### config.mk
export PLATFORM = ihp-sg13g2
export DESIGN_NAME = hss_prt_initiator_flat
export DESIGN_NICKNAME = d
export VERILOG_FILES = /design/src/rtl/hss_prt_pkg.sv /design/src/rtl/hss_prt_initiator_if.sv /design/src/rtl/hss_sync2.sv /design/src/rtl/hss_prt_initiator.sv /design/src/flat_wrapper.sv
export SDC_FILE = /design/constraint.sdc
export NUM_CORES = 1
export LEC_CHECK = 0
export BUFFER_PORTS_ARGS = -buffer_cell sg13g2_buf_2
export CORE_AREA = 20 20 122 125
export DETAILED_ROUTE_END_ITERATION = 10
export DIE_AREA = 0 0 142 145
export PLACE_DENSITY_LB_ADDON = 0.25
export SLEW_MARGIN = 20
export SYNTH_ARGS = -nofsm -noshare
export SYNTH_HDL_FRONTEND = slang
export SYNTH_HIERARCHICAL = 1
export SYNTH_SLANG_ARGS = --single-unit
export TNS_END_PERCENT = 30
### constraint.sdc
create_clock -name clk -period 3.7 [get_ports clk]
set_clock_uncertainty 0.15 [all_clocks]
set_input_delay 0.37 -clock clk [delete_from_list [all_inputs] [get_ports clk]]
set_output_delay 0.37 -clock clk [all_outputs]
set_load 0.01 [all_outputs]
### src/rtl/hss_prt_pkg.sv
`default_nettype none
// ============================================================================
// Module      : hss_prt_pkg
// Description : Shared widths, default timing constants and FSM state encoding
//               for the HSS register-port initiator.
// Revision    : 1.0
// ============================================================================
package hss_prt_pkg;

    localparam int HSS_PRT_ADDR_W    = 11;
    localparam int HSS_PRT_DATA_W    = 16;

    localparam int HSS_PRT_SETUP_CYC = 2;
    localparam int HSS_PRT_AEN_CYC   = 4;
    localparam int HSS_PRT_HOLD_CYC  = 2;
    localparam int HSS_PRT_RD_LAT    = 8;
    localparam int HSS_PRT_TIMEOUT   = 1023;

    typedef enum logic [2:0] {
        ST_IDLE    = 3'd0,
        ST_SETUP   = 3'd1,
        ST_STROBE  = 3'd2,
        ST_HOLD    = 3'd3,
        ST_WAIT_RD = 3'd4,
        ST_RESP    = 3'd5
    } hss_prt_state_e;

    function automatic int hss_prt_max(input int a, input int b);
        return (a > b) ? a : b;
    endfunction

endpackage
`default_nettype wire

### src/rtl/hss_prt_initiator_if.sv
`default_nettype none
// ============================================================================
// Module      : hss_prt_initiator_if
// Description : Request/response handshake bundle between a requester and the
//               HSS register-port initiator.
// Revision    : 1.0
// ============================================================================
interface hss_prt_initiator_if;
    import hss_prt_pkg::*;

    logic                      req_valid;
    logic                      req_ready;
    logic                      req_write;
    logic [HSS_PRT_ADDR_W-1:0] req_addr;
    logic [HSS_PRT_DATA_W-1:0] req_wdata;
    logic                      rsp_valid;
    logic [HSS_PRT_DATA_W-1:0] rsp_rdata;
    logic                      rsp_err;

    modport master (
        output req_valid, req_write, req_addr, req_wdata,
        input  req_ready, rsp_valid, rsp_rdata, rsp_err
    );

    modport slave (
        input  req_valid, req_write, req_addr, req_wdata,
        output req_ready, rsp_valid, rsp_rdata, rsp_err
    );

endinterface
`default_nettype wire

### src/rtl/hss_sync2.sv
`default_nettype none
// ============================================================================
// Module      : hss_sync2
// Description : Parameterized-width two-flop synchronizer, async reset to 0.
// Revision    : 1.0
// ============================================================================
module hss_sync2 #(
    parameter int WIDTH = 1
) (
    input  wire logic             clk,
    input  wire logic             rst,
    input  wire logic [WIDTH-1:0] i_d,
    output logic      [WIDTH-1:0] o_q
);

    logic [WIDTH-1:0] r_meta;
    logic [WIDTH-1:0] r_sync;

    always_ff @(posedge clk or posedge rst) begin
        if (rst) begin
            r_meta <= '0;
            r_sync <= '0;
        end else begin
            r_meta <= i_d;
            r_sync <= r_meta;
        end
    end

    assign o_q = r_sync;

endmodule
`default_nettype wire

### src/rtl/hss_prt_initiator.sv
`default_nettype none
// ============================================================================
// Module      : hss_prt_initiator
// Description : Sequences single read/write requests onto the HSSPRT pins with
//               fixed setup/strobe/hold windows and a fixed read latency.
//               Optional request timeout: HSS_PRT_TIMEOUT_EN.
// Revision    : 1.0
// ============================================================================
module hss_prt_initiator
    import hss_prt_pkg::*;
#(
    parameter int SETUP_CYC = HSS_PRT_SETUP_CYC,
    parameter int AEN_CYC   = HSS_PRT_AEN_CYC,
    parameter int HOLD_CYC  = HSS_PRT_HOLD_CYC,
    parameter int RD_LAT    = HSS_PRT_RD_LAT,
    parameter int TIMEOUT   = HSS_PRT_TIMEOUT
) (
    input  wire logic                      clk,
    input  wire logic                      rst,
    hss_prt_initiator_if.slave             bus,
    output logic                           link_up,
    input  wire logic                      HSSPLLLOCKA,
    input  wire logic                      HSSPLLLOCKB,
    input  wire logic                      HSSPRTREADYA,
    input  wire logic                      HSSPRTREADYB,
    output logic [HSS_PRT_ADDR_W-1:0]      HSSPRTADDR,
    output logic [HSS_PRT_DATA_W-1:0]      HSSPRTDATAIN,
    output logic                           HSSPRTWRITE,
    output logic                           HSSPRTAEN,
    input  wire logic [HSS_PRT_DATA_W-1:0] HSSPRTDATAOUT
);

    localparam int c_CNT_MAX = hss_prt_max(hss_prt_max(hss_prt_max(SETUP_CYC, AEN_CYC),
                                                       hss_prt_max(HOLD_CYC, RD_LAT)),
                                           TIMEOUT);
    localparam int c_CNT_W   = $clog2(c_CNT_MAX + 1);

    logic [3:0]                w_status_sync;
    logic                      r_link_up;
    hss_prt_state_e            r_state;
    hss_prt_state_e            w_next;
    logic [c_CNT_W-1:0]        r_cnt;
    logic                      w_ready;
    logic                      w_accept;
    logic                      w_to_hit;
    logic [HSS_PRT_ADDR_W-1:0] r_addr;
    logic [HSS_PRT_DATA_W-1:0] r_wdata;
    logic                      r_write;
    logic                      r_err;
    logic [HSS_PRT_DATA_W-1:0] r_rdata;

    hss_sync2 #(
        .WIDTH (4)
    ) u_sync (
        .clk (clk),
        .rst (rst),
        .i_d ({HSSPLLLOCKA, HSSPLLLOCKB, HSSPRTREADYA, HSSPRTREADYB}),
        .o_q (w_status_sync)
    );

    always_ff @(posedge clk or posedge rst) begin
        if (rst) begin
            r_link_up <= 1'b0;
        end else begin
            r_link_up <= &w_status_sync;
        end
    end

`ifdef HSS_PRT_TIMEOUT_EN
    logic [c_CNT_W-1:0] r_to_cnt;

    // Counts only while a request is stalled purely by a down link.
    always_ff @(posedge clk or posedge rst) begin
        if (rst) begin
            r_to_cnt <= '0;
        end else if ((r_state != ST_IDLE) || !bus.req_valid || r_link_up) begin
            r_to_cnt <= '0;
        end else if (!w_to_hit) begin
            r_to_cnt <= r_to_cnt + 1'b1;
        end
    end

    assign w_to_hit = (r_to_cnt == c_CNT_W'(TIMEOUT));
`else
    assign w_to_hit = 1'b0;
`endif

    assign w_ready  = (r_state == ST_IDLE) && (r_link_up || w_to_hit);
    assign w_accept = w_ready && bus.req_valid;

    function automatic logic [c_CNT_W-1:0] f_load(input hss_prt_state_e s);
        case (s)
            ST_SETUP:   f_load = c_CNT_W'(SETUP_CYC - 1);
            ST_STROBE:  f_load = c_CNT_W'(AEN_CYC - 1);
            ST_HOLD:    f_load = c_CNT_W'(HOLD_CYC - 1);
            ST_WAIT_RD: f_load = c_CNT_W'(RD_LAT - 1);
            default:    f_load = '0;
        endcase
    endfunction

    // State register and the shared dwell counter, reloaded on every entry.
    always_ff @(posedge clk or posedge rst) begin
        if (rst) begin
            r_state <= ST_IDLE;
            r_cnt   <= '0;
        end else begin
            r_state <= w_next;
            if (w_next != r_state) begin
                r_cnt <= f_load(w_next);
            end else if (r_cnt != '0) begin
                r_cnt <= r_cnt - 1'b1;
            end
        end
    end

    always_comb begin
        w_next = r_state;
        case (r_state)
            ST_IDLE: begin
                if (w_accept) begin
                    w_next = r_link_up ? ST_SETUP : ST_RESP;
                end
            end
            ST_SETUP: begin
                if (r_cnt == '0) w_next = ST_STROBE;
            end
            ST_STROBE: begin
                if (r_cnt == '0) w_next = ST_HOLD;
            end
            ST_HOLD: begin
                if (r_cnt == '0) w_next = r_write ? ST_RESP : ST_WAIT_RD;
            end
            ST_WAIT_RD: begin
                if (r_cnt == '0) w_next = ST_RESP;
            end
            ST_RESP: begin
                w_next = ST_IDLE;
            end
            default: begin
                w_next = ST_IDLE;
            end
        endcase
    end

    // Pin values are latched only for a real transaction; a timed-out request
    // leaves the macro interface untouched.
    always_ff @(posedge clk or posedge rst) begin
        if (rst) begin
            r_addr  <= '0;
            r_wdata <= '0;
            r_write <= 1'b0;
            r_err   <= 1'b0;
            r_rdata <= '0;
        end else begin
            if (w_accept) begin
                r_err   <= !r_link_up;
                r_rdata <= '0;
                if (r_link_up) begin
                    r_addr  <= bus.req_addr;
                    r_wdata <= bus.req_wdata;
                    r_write <= bus.req_write;
                end
            end else begin
                if ((r_state != ST_IDLE) && (r_state != ST_RESP) && !r_link_up) begin
                    r_err <= 1'b1;
                end
                if ((r_state == ST_WAIT_RD) && (r_cnt == '0)) begin
                    r_rdata <= HSSPRTDATAOUT;
                end
            end
        end
    end

    always_comb begin
        bus.req_ready = w_ready;
        bus.rsp_valid = (r_state == ST_RESP);
        bus.rsp_err   = (r_state == ST_RESP) && r_err;
        bus.rsp_rdata = '0;
        if ((r_state == ST_RESP) && !r_write && !r_err) begin
            bus.rsp_rdata = r_rdata;
        end
        HSSPRTAEN     = (r_state == ST_STROBE);
        HSSPRTADDR    = r_addr;
        HSSPRTDATAIN  = r_wdata;
        HSSPRTWRITE   = r_write;
        link_up       = r_link_up;
    end

endmodule
`default_nettype wire

### src/flat_wrapper.sv
// flat-port wrapper written by rule: the top's interface ports become plain ports
module hss_prt_initiator_flat import hss_prt_pkg::*;
#(
    parameter int SETUP_CYC = HSS_PRT_SETUP_CYC,
    parameter int AEN_CYC   = HSS_PRT_AEN_CYC,
    parameter int HOLD_CYC  = HSS_PRT_HOLD_CYC,
    parameter int RD_LAT    = HSS_PRT_RD_LAT,
    parameter int TIMEOUT   = HSS_PRT_TIMEOUT
)
  (clk, rst, link_up, HSSPLLLOCKA, HSSPLLLOCKB, HSSPRTREADYA, HSSPRTREADYB, HSSPRTADDR, HSSPRTDATAIN, HSSPRTWRITE, HSSPRTAEN, HSSPRTDATAOUT, bus_req_valid, bus_req_write, bus_req_addr, bus_req_wdata, bus_req_ready, bus_rsp_valid, bus_rsp_rdata, bus_rsp_err);
  hss_prt_initiator_if bus_i ();
  input  wire logic clk;
  input  wire logic rst;
  output logic link_up;
  input  wire logic HSSPLLLOCKA;
  input  wire logic HSSPLLLOCKB;
  input  wire logic HSSPRTREADYA;
  input  wire logic HSSPRTREADYB;
  output logic [HSS_PRT_ADDR_W-1:0] HSSPRTADDR;
  output logic [HSS_PRT_DATA_W-1:0] HSSPRTDATAIN;
  output logic HSSPRTWRITE;
  output logic HSSPRTAEN;
  input  wire logic [HSS_PRT_DATA_W-1:0] HSSPRTDATAOUT;
  input wire logic [$bits(bus_i.req_valid)-1:0] bus_req_valid;
  input wire logic [$bits(bus_i.req_write)-1:0] bus_req_write;
  input wire logic [$bits(bus_i.req_addr)-1:0] bus_req_addr;
  input wire logic [$bits(bus_i.req_wdata)-1:0] bus_req_wdata;
  output wire logic [$bits(bus_i.req_ready)-1:0] bus_req_ready;
  output wire logic [$bits(bus_i.rsp_valid)-1:0] bus_rsp_valid;
  output wire logic [$bits(bus_i.rsp_rdata)-1:0] bus_rsp_rdata;
  output wire logic [$bits(bus_i.rsp_err)-1:0] bus_rsp_err;
  assign bus_i.req_valid = bus_req_valid;
  assign bus_i.req_write = bus_req_write;
  assign bus_i.req_addr = bus_req_addr;
  assign bus_i.req_wdata = bus_req_wdata;
  assign bus_req_ready = bus_i.req_ready;
  assign bus_rsp_valid = bus_i.rsp_valid;
  assign bus_rsp_rdata = bus_i.rsp_rdata;
  assign bus_rsp_err = bus_i.rsp_err;
  hss_prt_initiator #(.SETUP_CYC(SETUP_CYC), .AEN_CYC(AEN_CYC), .HOLD_CYC(HOLD_CYC), .RD_LAT(RD_LAT), .TIMEOUT(TIMEOUT)) u_core (.clk(clk), .rst(rst), .bus(bus_i), .link_up(link_up), .HSSPLLLOCKA(HSSPLLLOCKA), .HSSPLLLOCKB(HSSPLLLOCKB), .HSSPRTREADYA(HSSPRTREADYA), .HSSPRTREADYB(HSSPRTREADYB), .HSSPRTADDR(HSSPRTADDR), .HSSPRTDATAIN(HSSPRTDATAIN), .HSSPRTWRITE(HSSPRTWRITE), .HSSPRTAEN(HSSPRTAEN), .HSSPRTDATAOUT(HSSPRTDATAOUT));
endmodule
# ---- After elaboration in Yosys (flattened, before gate mapping)
# Index checks and enable logic that the tools add are counted.
dict set report classes {
  add_sub_neg 1
  n_eq_ne 11
  n_mux 16
  n_reduce_logical 21
}
# cell n
set op_table {}
lappend op_table {{16-bit two-way mux} 3}
lappend op_table {{10-bit two-way mux} 2}
lappend op_table {{3-bit two-way mux} 6}
lappend op_table {{3-bit case mux with 5 select lines} 1}
lappend op_table {{3-bit by 2-bit equality test with 1-bit output, second input constant} 4}
lappend op_table {{10-bit logical NOT} 1}
lappend op_table {{10-bit nonzero test} 1}
lappend op_table {{10-bit by 1-bit subtractor with 10-bit output, second input constant} 1}
lappend op_table {{3-bit equality test, second input constant} 3}
lappend op_table {{3-bit case mux with 3 select lines} 1}
lappend op_table {{1-bit logical AND} 8}
lappend op_table {{3-bit by 1-bit equality test with 1-bit output, second input constant} 2}
lappend op_table {{2-bit nonzero test} 3}
lappend op_table {{4-bit AND reduction} 1}
lappend op_table {{1-bit logical NOT} 3}
lappend op_table {{3-bit logical NOT} 1}
lappend op_table {{1-bit two-way mux} 3}
lappend op_table {{3-bit != test} 1}
lappend op_table {{3-bit != test, second input constant} 1}
lappend op_table {{3-bit nonzero test} 1}
lappend op_table {{2-bit AND reduction} 1}
lappend op_table {{2-bit OR reduction} 1}
dict set report totals {
  reg_bits 67
  input_bits 51
  output_inout_bits 49
  wordCells 59
}

# ---- Logic depth before layout (Yosys ltp)
# Gate-level depths: netlist of the first run.
dict set report depth {
  depth_word 9
  mapped_depth 7
  depth_no_buf 4
}

# ---- Hierarchy
# The synthesis of the first run kept the hierarchy.
# module n_inst cells_per_inst area_each_um2 seq_area_each_um2
set modules_own_cells {}
lappend modules_own_cells {hss_prt_initiator 1 236 4998.6 2890.3}
lappend modules_own_cells {hss_sync2 1 9 399.2 391.9}

# ---- Least setup slack after synthesis of the first run
# No wires, ideal clock.
dict set report synth_timing {
  kind {register to output}
  from {register u_core.r_state[2]}
  to {output bus_rsp_rdata[10]}
  t_arrival_ps 897
  required_ps 3180
  setup_slack_ps 2283
  stages_incl_launch_ff 7
  path_cell_list {dfrbpq_1 buf_4 nor2b_1 nand2_1 nor3_2 buf_1 and2_1}
}
dict set report synth_via {
  elab_chain_cells 4
}
# element line_no
set synth_lines {}
lappend synth_lines {{start: declaration} hss_prt_initiator.sv:40} ;# hss_prt_state_e r_state;
lappend synth_lines {{start signal: assignment} hss_prt_initiator.sv:107} ;# r_state <= w_next;
lappend synth_lines {{3-bit equality test} hss_prt_initiator.sv:179} ;# if ((r_state == ST_RESP) && !r_write && !r_err) begin
lappend synth_lines {{1-bit logical AND (2 in series)} hss_prt_initiator.sv:179}
lappend synth_lines {{16-bit two-way mux} hss_prt_initiator.sv:179}
lappend synth_lines {{end: declaration} flat_wrapper.sv:30} ;# output wire logic [$bits(bus_i.rsp_rdata)-1:0] bus_rsp_rdata;
# Every way passes these cells.

# ---- Worst setup path after layout of the first run
dict set report layout_timing {
  from {register u_core.r_state[2]}
  to {output bus_rsp_rdata[7]}
}
# Same word-level chain as after synthesis.

==> results of run 1 <==
-- layout make-up --
cell class | instances | area (µm²) | share of cell area (%)
sequential | 67 | 3280 | 48.0
clock buffer | 17 | 392 | 5.73
clock inverter | 13 | 70.8 | 1.03
inverter | 8 | 45.4 | 0.663
timing repair buffer | 125 | 1120 | 16.4
multi-input combinational | 157 | 1930 | 28.2
-- per-stage QoR --
stage	instances	setup slack (ps)	power [mW]	cell area, µm²
finish	387	1670	2.48	6840
detailed placement	353	1820	1.95	6320
global route	387	1570	2.58	6840
CTS	387	1660	2.49	6840
global placement	353	1900	1.94	6320
floorplan	245	1940	1.74	5400
-- cell usage after synthesis (3+ instances only) --
cell type	instances	area, µm²
and2_1	39	354
nor3_1	3	27.2
dfrbpq_1	67	3280
or3_2	4	58.1
a21oi_1	5	45.4
nor2_1	7	50.8
nor2b_1	5	45.4
mux2_1	38	689
nand4_1	3	32.7
buf_2	4	36.3
buf_4	3	43.5
nand3_1	3	27.2
nand2_1	11	79.8
o21ai_1	15	136
buf_1	5	36.3
inv_1	7	38.1
mux2_2	7	140
-- path summary, 6_finish.rpt --
| kind | from | to | slack [ps] |
|---|---|---|---|
| max in group asynchronous | rst | u_core/HSSPRTADDR[10] | 2290 |
| min reg2reg | u_core/u_sync/r_meta[2] | u_core/u_sync/o_q[2] | 50 |
| min in group asynchronous | rst | u_core/u_sync/r_meta[1] | 180 |
| max | u_core/r_state[2] | bus_rsp_rdata[7] | 1670 |
| min | u_core/u_sync/r_meta[2] | u_core/u_sync/o_q[2] | 50 |
| max reg2reg | u_core/r_state[0] | u_core/HSSPRTDATAIN[4] | 1880 |
-- state kept, by name, summed over array words and instances (netlist names) --
signal,count
u_core/HSSPRTADDR,11
u_core/HSSPRTDATAIN,16
u_core/r_cnt,10
u_core/u_sync/o_q,4
u_core/r_state,3
u_core/r_rdata,16
u_core/link_up,1
u_core/HSSPRTWRITE,1
u_core/u_sync/r_meta,4
u_core/r_err,1
-- kinds of logic after synthesis --
group                     count (synthesis)  synth area share (%)
muxes                                    45                  15.4
and+or+nand+nor                          84                  15.1
AOI/OAI and AO/OA                        24                  4.27
DFF                                      67                  60.8
buffers and inverters                    21                  3.43
xor gates and xnor gates                  4                  1.08
-- power groups by stage --
stage               Sequential, mW  Clock [mW]  Combinational, mW
CTS                           1.40       0.544              0.545
floorplan                     1.42           0              0.325
global route                  1.42       0.573              0.589
global placement              1.41           0              0.534
detailed placement            1.41           0              0.540
finish                        1.40       0.535              0.542
-- metal layers --
| layer | vias up | track usage (%) | share of wire (%) |
|---|---|---|---|
| Metal5 | - | 0 | 0 |
| Metal4 | 0 | 0 | 1.8 |
| Metal3 | 34 | 9.94 | 38 |
| Metal2 | 977 | 19.1 | 60 |
| Metal1 | 1163 | - | - |
-- timing repair --
item	4_1_cts	5_1_grt
hold endpoints to repair	4	0
setup buffers	0	0
hold buffers	4	0
==> flow_summary.yaml, run 1 <==
min_path:
  hp-class: "reg2reg"
  whs_path_depth: 0
global_routing:
  grt_pass1_wl_um: 15700
  grt_overflow: 0
  antenna_found_initial: 0
  grt_pass1_vias: 2340
  grt_max_degree: 17
  grt_usage_pct: 7.01
pwr:
  p_clk_share_pct: 21.6
  power.density_nw_per_um2: 362
  netSwitchingFraction_pct: 21.8
  p_leak_nw: 276
  comb_power_share_pct: 21.9
  p_sw_uw: 540
  p_int_mw: 1.94
  seqPwrFrac_pct: 56.5
  ir_drop_uv: 1720
die:
  row_count: 27
  die_h_um: 145
  die_w_um: 142
  num_tap_cells: 0
  core-area_um2: 10400
  ios: 100
  die_area_um2: 20600
  initial_core_util_pct: 52.0
status:
  status: "finished with violations"
  violations: "fanout limit"
critical_path:
  crit_path_max_fanout: 8
  cpMaxStageDelayCell: "dfrbpq_1"
  path_common_cell: "buf_1"
  cp_top_family: "simple AND/OR/NAND/NOR gates"
  critPathArrivalTime_ps: 1510
  path_cells: "nor2b_1 > nand2_1 > nor3_2 > buf_1 > buf_1 > and2_1 > buf_2"
  rr_worst_depth: 6
  crit_type: "reg2out"
  startpoint_type: "flip-flop"
  crit_required_ps: 3180
  cp.depth: 7
  cpPeakStageDelay_ps: 190
  end_kind: "output port"
  path_buf_inv: 3
finish:
  final_common_cell: "buf_2"
  area_growth_pct: 26.8
  antenna-diode-count: 0
  final_util_pct: 65.9
  nNetsFinal: 427
  drive_gt1_share_pct: 34.6
  mostFrequentLayoutCells: "buf_2 (99), dfrbpq_1 (67), and2_1 (39)"
  fillCellCount: 486
timing:
  max_slew_margin_pct: 84.7
  finalCritPeriodShare_pct: 54.8
  hold_viol: 0
  whs_ps: 46.2
  tns_ps: 0
  max_freq_mhz: 493
  worst_pin_slew_ps: 384
  setup_viol: 0
  min_period_ps: 2030
  drv_fanout: 1
  slew_violations: 0
  grt_setup_unrepaired: "false"
synth:
  yosysWarnings: 5
  netlist_instances: 245
  synth_area_um2: 5400
  synth_ff_type: "dfrbpq_1"
  avgSynthCellArea_um2: 22.0
  syn_nets: 296
  synth.yosys.seq_area_share_pct: 60.8
  ys_seq_elements: 67
  synth_cell_types: 32
detailed_routing:
  wl_um: 10300
  drt-pass1-iter-count: 5
  drc: 0
  wl_metal2_um: 6180
  route.metal3.wl_um: 3960
  drt-initial-drc-count: 55
  wl_metal4_um: 184
  ant_nets: 0
  wire_per_inst_um: 26.7
  avgViaCountPerCell: 5.62
  vias: 2174
clock_network:
  cts.sinks: 67
  clk_latency_ps: 320
  cts_max_level: 4
  cts_resized: 0
  cts-buffers-inserted: 17
  clock_tree.buffer_depth: 2
  cts_tree: "built"
  cts.root.buffer_cell: "buf_4"
  cts.clk_slew.worst_paths_ps: 30
run:
  drv_cap: 0
place:
  io_buffers: 99
  dp_hpwl_um: 8060
  finalWeightedCongestion: 0.509
Power figures use the tool's default switching activity.
==> run 2, diff against run 1 <==
--- a/config.mk
+++ b/config.mk
@@ -5,6 +5,7 @@
 export SDC_FILE = /design/constraint.sdc
 export NUM_CORES = 1
 export LEC_CHECK = 0
+export ABC_AREA = 1
 export BUFFER_PORTS_ARGS = -buffer_cell sg13g2_buf_2
 export CORE_AREA = 20 20 122 125
 export DETAILED_ROUTE_END_ITERATION = 10
==> constraint.sdc (replaced) <==
create_clock -name clk -period 2.02 [get_ports clk]
set_clock_uncertainty 0.15 [all_clocks]
set_input_delay 0.202 -clock clk [delete_from_list [all_inputs] [get_ports clk]]
set_output_delay 0.202 -clock clk [all_outputs]
set_load 0.01 [all_outputs]
==> run 2 against run 1 <==
- the flow still finishes with violations (fanout limit)
- clock power up 84%
- clock-buffer cell count unchanged
- sequential share of layout area decreased by 4.0 points
- cell count up 19%
- critical endpoint is now u_core/r_cnt[9]
- global-route usage rose by 0.63 points
- synthesized cell count increased by 8.2%
- worst setup slack got worse by 1500 ps
==> flow_summary.yaml, run 2 <==
status:
  status: "finished with violations"
  violations: "fanout limit"
synth:
  avgSynthCellArea_um2: 19.5
  synthMuxAreaShare_pct: 9.47
  ys_seq_elements: 67
  synth_area_um2: 5170
  synth_top_area_cell: "dfrbpq_1"
  synth-simple-area-share_pct: 15.1
  synth_compound_area_share_pct: 6.03
  synth_common_cells: "dfrbpq_1 (67), inv_1 (33), mux2_1 (27), nand2_1 (27), nor2_1 (25)"
  synth_area_leaders: "dfrbpq_1 (63%), mux2_1 (9.5%), nand2_1 (3.8%), nor2_1 (3.5%), o21ai_1 (3.5%)"
  syn_nets: 316
  synth_most_common_cell: "dfrbpq_1"
  synth.yosys.seq_area_share_pct: 63.4
  yosysWarnings: 5
  synthXorXnorAreaFrac_pct: 0.561
  synth_cell_types: 25
  netlist_instances: 265
  synth_top_area_share_pct: 63.4
  synth_comb_area_leader: "simple AND/OR/NAND/NOR gates"
  synth_ff_type: "dfrbpq_1"
critical_path:
  end_kind: "flip-flop"
  r2r_start: "u_core/r_cnt[0]"
  crit_type: "reg2reg"
  crit_path_max_fanout: 6
  crit_required_ps: 2070
  rr_worst_depth: 10
  r2r_setup_slack_ps: 200
  critPathArrivalTime_ps: 1870
  startpoint_type: "flip-flop"
  r2r-end: "u_core/r_cnt[9]"
finish:
  multiInputGateArea_um2: 1620
  final_common_cell: "buf_2"
  regArea_um2: 3280
  antenna-diode-count: 0
  fillCellCount: 453
  finalInstanceArea_um2: 7470
  area_growth_pct: 44.4
  drive_gt1_share_pct: 28.8
  nNetsFinal: 502
  mostFrequentLayoutCells: "buf_2 (99), dfrbpq_1 (67), dlygate4sd3_1 (49)"
timing:
  finalCritPeriodShare_pct: 90.1
  slew_violations: 0
  grt_setup_unrepaired: "false"
  worst_pin_slew_ps: 321
  hold_viol: 0
  tns_ps: 0
  min_period_ps: 1820
  setup_viol: 0
  max_slew_margin_pct: 87.2
  max_freq_mhz: 549
  drv_fanout: 1
clock_network:
  clock_tree.buffer_depth: 2
  cts-buffers-inserted: 17
  cts_tree: "built"
  cts_max_level: 4
  cts.clk_slew.worst_paths_ps: 30
  clk_latency_ps: 330
  cts.root.buffer_cell: "buf_4"
  cts.sinks: 67
min_path:
  whs_path_depth: 4
  worstHoldStart: "bus_req_valid"
  worstHoldEndpoint: "u_core/r_rdata[14]"
  hp-class: "in2reg"
die:
  die_h_um: 145
  num_tap_cells: 0
  die_w_um: 142
  initial_core_util_pct: 49.8
  die_area_um2: 20600
  ios: 100
  core-area_um2: 10400
  row_count: 27
place:
  io_buffers: 99
  finalWeightedCongestion: 0.544
  dp_hpwl_um: 7820
  placed_area_um2: 6170
run:
  drv_cap: 0
detailed_routing:
  wire_per_inst_um: 24.4
  drc: 0
  drt-pass1-iter-count: 4
  drt-initial-drc-count: 134
  avgViaCountPerCell: 5.10
  ant_nets: 0
  wl_um: 11300
  vias: 2357
global_routing:
  grt_pass1_vias: 2486
  grt_pass1_wl_um: 17200
  grt_usage_pct: 7.64
  grt_overflow: 0
  grt_max_degree: 17
  antenna_found_initial: 0
pwr:
  ir_drop_uv: 5670
  power.density_nw_per_um2: 606
  p_leak_nw: 245
[run 2: layer usage]
| layer | wire length [µm] | GRT usage [%] | vias to the layer above |
|---|---|---|---|
| Metal1 | - | - | 1297 |
| Metal2 | 6440 | 20.3 | 1025 |
| Metal3 | 4600 | 11.1 | 35 |
| Metal4 | 215 | 0.111 | 0 |
| Metal5 | 0 | 0 | - |
[run 2: final cells by class]
| type | count | share of cell area [%] |
|---|---|---|
| Sequential cell | 67 | 43.9 |
| Timing Repair Buffer | 175 | 25.4 |
| Multi-Input combinational cell | 154 | 21.7 |
| Clock buffer | 17 | 5.25 |
| Inverter | 36 | 2.74 |
| Clock inverter | 13 | 0.947 |
[run 2: logic make-up (layout without fill, tap and decap cells)]
logic type	Yosys count	after routing
muxes	27	27
DFF	67	67
xor gates and xnor gates	2	2
buffers and inverters	44	241
and+or+nand+nor	91	91
AOI/OAI and AO/OA	34	34
[run 2: per-stage QoR]
stage / setup WS, ps / power [mW] / utilization [%] / std cells / hold slack, ps
2_1_floorplan: 425 / 3.15 / - / 265 / 33.6
5_1_grt: 33.0 / 4.75 / 71.9 / 462 / 19.3
3_5_place_dp: 215 / 3.50 / 59.4 / 380 / 35.6
3_3_place_gp: 255 / 3.47 / 59.4 / 380 / 34.4
6_report: 199 / 4.53 / 71.9 / 462 / 21.1
4_1_cts: 88.4 / 4.55 / 71.9 / 462 / 0.952
[run 2: power breakdown]
group,switching (mW),internal [mW]
Combinational,0.543,0.498
Sequential,0.138,2.37
Clock,0.367,0.615
Total,1.05,3.48
[run 2: critical path, stage by stage (launching register included)]
cell and delay (ps):
dfrbpq_1 200, nor2_2 90, nand2_2 100, inv_2 60
nand4_1 250, nor3_1 160, nor2_1 90, nand3_1 50
nand3_1 280, buf_1 180, nor3_1 80
[run 2: how the worst max path moves through the flow]
| stage | slack (ps) | to | startpoint |
|---|---|---|---|
| after floorplan | 430 | u_core/HSSPRTADDR[0] | rst |
| after global placement | 260 | bus_rsp_rdata[15] | u_core/r_state[0] |
| after detailed placement | 210 | u_core/r_cnt[9] | u_core/r_cnt[0] |
| after CTS | 90 | bus_rsp_rdata[15] | u_core/r_state[0] |
| after global routing | 30 | u_core/r_cnt[7] | u_core/r_cnt[0] |
| final | 200 | u_core/r_cnt[9] | u_core/r_cnt[0] |
[run 2: timing repair]
item / in CTS / in global routing
hold buffers: 49 / 0
resized for setup: 0 / 1
setup buffers: 3 / 0
pin swaps: 1 / 0
endpoints found under the setup margin: 12 / 8
endpoints found under the hold margin: 56 / 0
==> run 3, diff against run 2 <==
--- a/config.mk
+++ b/config.mk
@@ -6,10 +6,10 @@
 export NUM_CORES = 1
 export LEC_CHECK = 0
 export ABC_AREA = 1
-export BUFFER_PORTS_ARGS = -buffer_cell sg13g2_buf_2
-export CORE_AREA = 20 20 122 125
+export CORE_AREA = 20 20 120 123
 export DETAILED_ROUTE_END_ITERATION = 10
-export DIE_AREA = 0 0 142 145
+export DIE_AREA = 0 0 140 143
+export DONT_BUFFER_PORTS = 1
 export PLACE_DENSITY_LB_ADDON = 0.25
 export SLEW_MARGIN = 20
 export SYNTH_ARGS = -nofsm -noshare
==> run 3 against run 2 <==
- the flow still finishes with violations (fanout limit)
- sequential share of layout area is 5.9 points higher
- die area down 2.8%
- clock-buffer cell count is the same
- clock power grew 1%
- worst setup slack worse by 32 ps
- maximum frequency is 1.7% lower
- total power is 3.7% lower
- cell count fell by 22%
- sequential power up 4%
- worst hold slack gained 20 ps
- sequential cell count unchanged
- critical endpoint is now u_core/HSSPRTWRITE
==> flow_summary.yaml, run 3 (synthesis results as in run 2) <==
status:
  status: "finished with violations"
  violations: "fanout limit"
critical_path:
  r2r_setup_slack_ps: 170
  path_common_cell: "dlygate4sd3_1"
  cp.depth: 7
  cp_top_family: "buffers and inverters"
  crit_type: "reg2reg"
  cpPeakStageDelay_ps: 390
  path_buf_inv: 2
  startpoint_type: "flip-flop"
  critPathArrivalTime_ps: 1920
  path_cells: "nor3_1 > and2_1 > nand2_2 > nor2_1 > dlygate4sd3_1 > a21oi_1 > dlygate4sd3_1"
  cpMaxStageDelayCell: "dlygate4sd3_1"
  crit_path_max_fanout: 7
  rr_worst_depth: 7
  end_kind: "flip-flop"
  crit_required_ps: 2090
clock_network:
  cts_tree: "built"
  cts.root.buffer_cell: "buf_4"
  clk_latency_ps: 340
  cts.clk_slew.worst_paths_ps: 30
  cts_resized: 0
  clock_tree.buffer_depth: 2
  cts_max_level: 4
  cts.sinks: 67
  cts-buffers-inserted: 17
timing:
  min_period_ps: 1850
  setup_viol: 0
  slew_violations: 0
  tns_ps: 0
  grt_setup_unrepaired: "false"
  worst_pin_slew_ps: 305
  max_slew_margin_pct: 87.9
  finalCritPeriodShare_pct: 91.7
  drv_fanout: 1
  worst_slack_ps: 167
  hold_viol: 0
  max_freq_mhz: 540
global_routing:
  grt_pass1_wl_um: 16000
  grt_max_degree: 17
  grt_overflow: 0
  grt_usage_pct: 7.60
  antenna_found_initial: 0
  grt_pass1_vias: 2224
finish:
  mostFrequentLayoutCells: "dfrbpq_1 (67), dlygate4sd3_1 (52), inv_1 (46)"
  area_growth_pct: 27.2
  finalInstanceArea_um2: 6580
  antenna-diode-count: 0
  drive_gt1_share_pct: 9.12
  stdcell_count: 362
  nNetsFinal: 402
  final_common_cell: "dfrbpq_1"
place:
  dp_hpwl_um: 7230
  io_buffers: 0
  placed_area_um2: 5270
  finalWeightedCongestion: 0.568
  place_ws_ps: 266
  place_inst: 280
die:
  die_h_um: 143
  die_area_um2: 20000
  num_tap_cells: 0
  initial_core_util_pct: 52.7
  core-area_um2: 9810
  die_w_um: 140
  ios: 100
  row_count: 26
pwr:
  ir_drop_uv: 5620
  power.density_nw_per_um2: 663
  p_leak_nw: 251
detailed_routing:
  drt-initial-drc-count: 90
  route.metal3.wl_um: 4590
  wl_um: 10400
  avgViaCountPerCell: 5.83
  drt-pass1-iter-count: 4
  wire_per_inst_um: 28.8
  wl_metal4_um: 81
  drc: 0
  vias: 2112
  wl_metal2_um: 5730
  ant_nets: 0
min_path:
  whs_path_depth: 0
  hp-class: "reg2reg"
run:
  drv_cap: 0
## run 3: cell count changes in the layout (fill, tap and decap cells not counted), sizes merged
| cell | change |
|---|---|
| buf | -103 |
| dlygate4sd3 | +3 |
## run 3: final cells by class
cell class	count	area, µm²
clock buffers	17	392
clock inverters	13	70.8
fillers	458	3230
inverters	36	205
multi-input cells	154	1610
flip-flops and latches	67	3280
repair buffers	75	1020
## run 3: repair_timing
action | 4_1_cts | 5_1_grt
setup buffers | 0 | 0
hold buffers | 52 | 0
endpoints found under the hold margin | 59 | 0
## run 3: stage by stage
step | hold slack, ps | util [%] | power [mW]
final | 41.6 | 67.1 | 4.36
after global routing | 48.8 | 67.1 | 4.57
after CTS | 43.9 | 67.1 | 4.38
after detailed placement | 35.5 | 53.7 | 3.31
after global placement | 34.2 | 53.7 | 3.29
after floorplan | 33.6 | - | 3.15
## run 3: final timing paths
path,start,to
max reg2reg,u_core/r_state[0],u_core/HSSPRTWRITE
min,u_core/u_sync/r_meta[1],u_core/u_sync/o_q[1]
max in group asynchronous,rst,u_core/r_rdata[5]
max,u_core/r_state[0],u_core/HSSPRTWRITE
min reg2reg,u_core/u_sync/r_meta[1],u_core/u_sync/o_q[1]
min in group asynchronous,rst,u_core/u_sync/o_q[3]
## run 3: layer usage
| layer | global-route usage [%] | share of wire, % | vias to the layer above |
|---|---|---|---|
| Metal5 | 0 | 0 | - |
| Metal4 | 0 | 0.78 | 0 |
| Metal3 | 11.7 | 44 | 20 |
| Metal2 | 19.8 | 55 | 993 |
| Metal1 | - | - | 1099 |
## run 3: power breakdown
part / internal (mW) / switching (mW)
clock: 0.616 / 0.378
sequential: 2.37 / 0.226
combinational: 0.364 / 0.409
total: 3.35 / 1.01
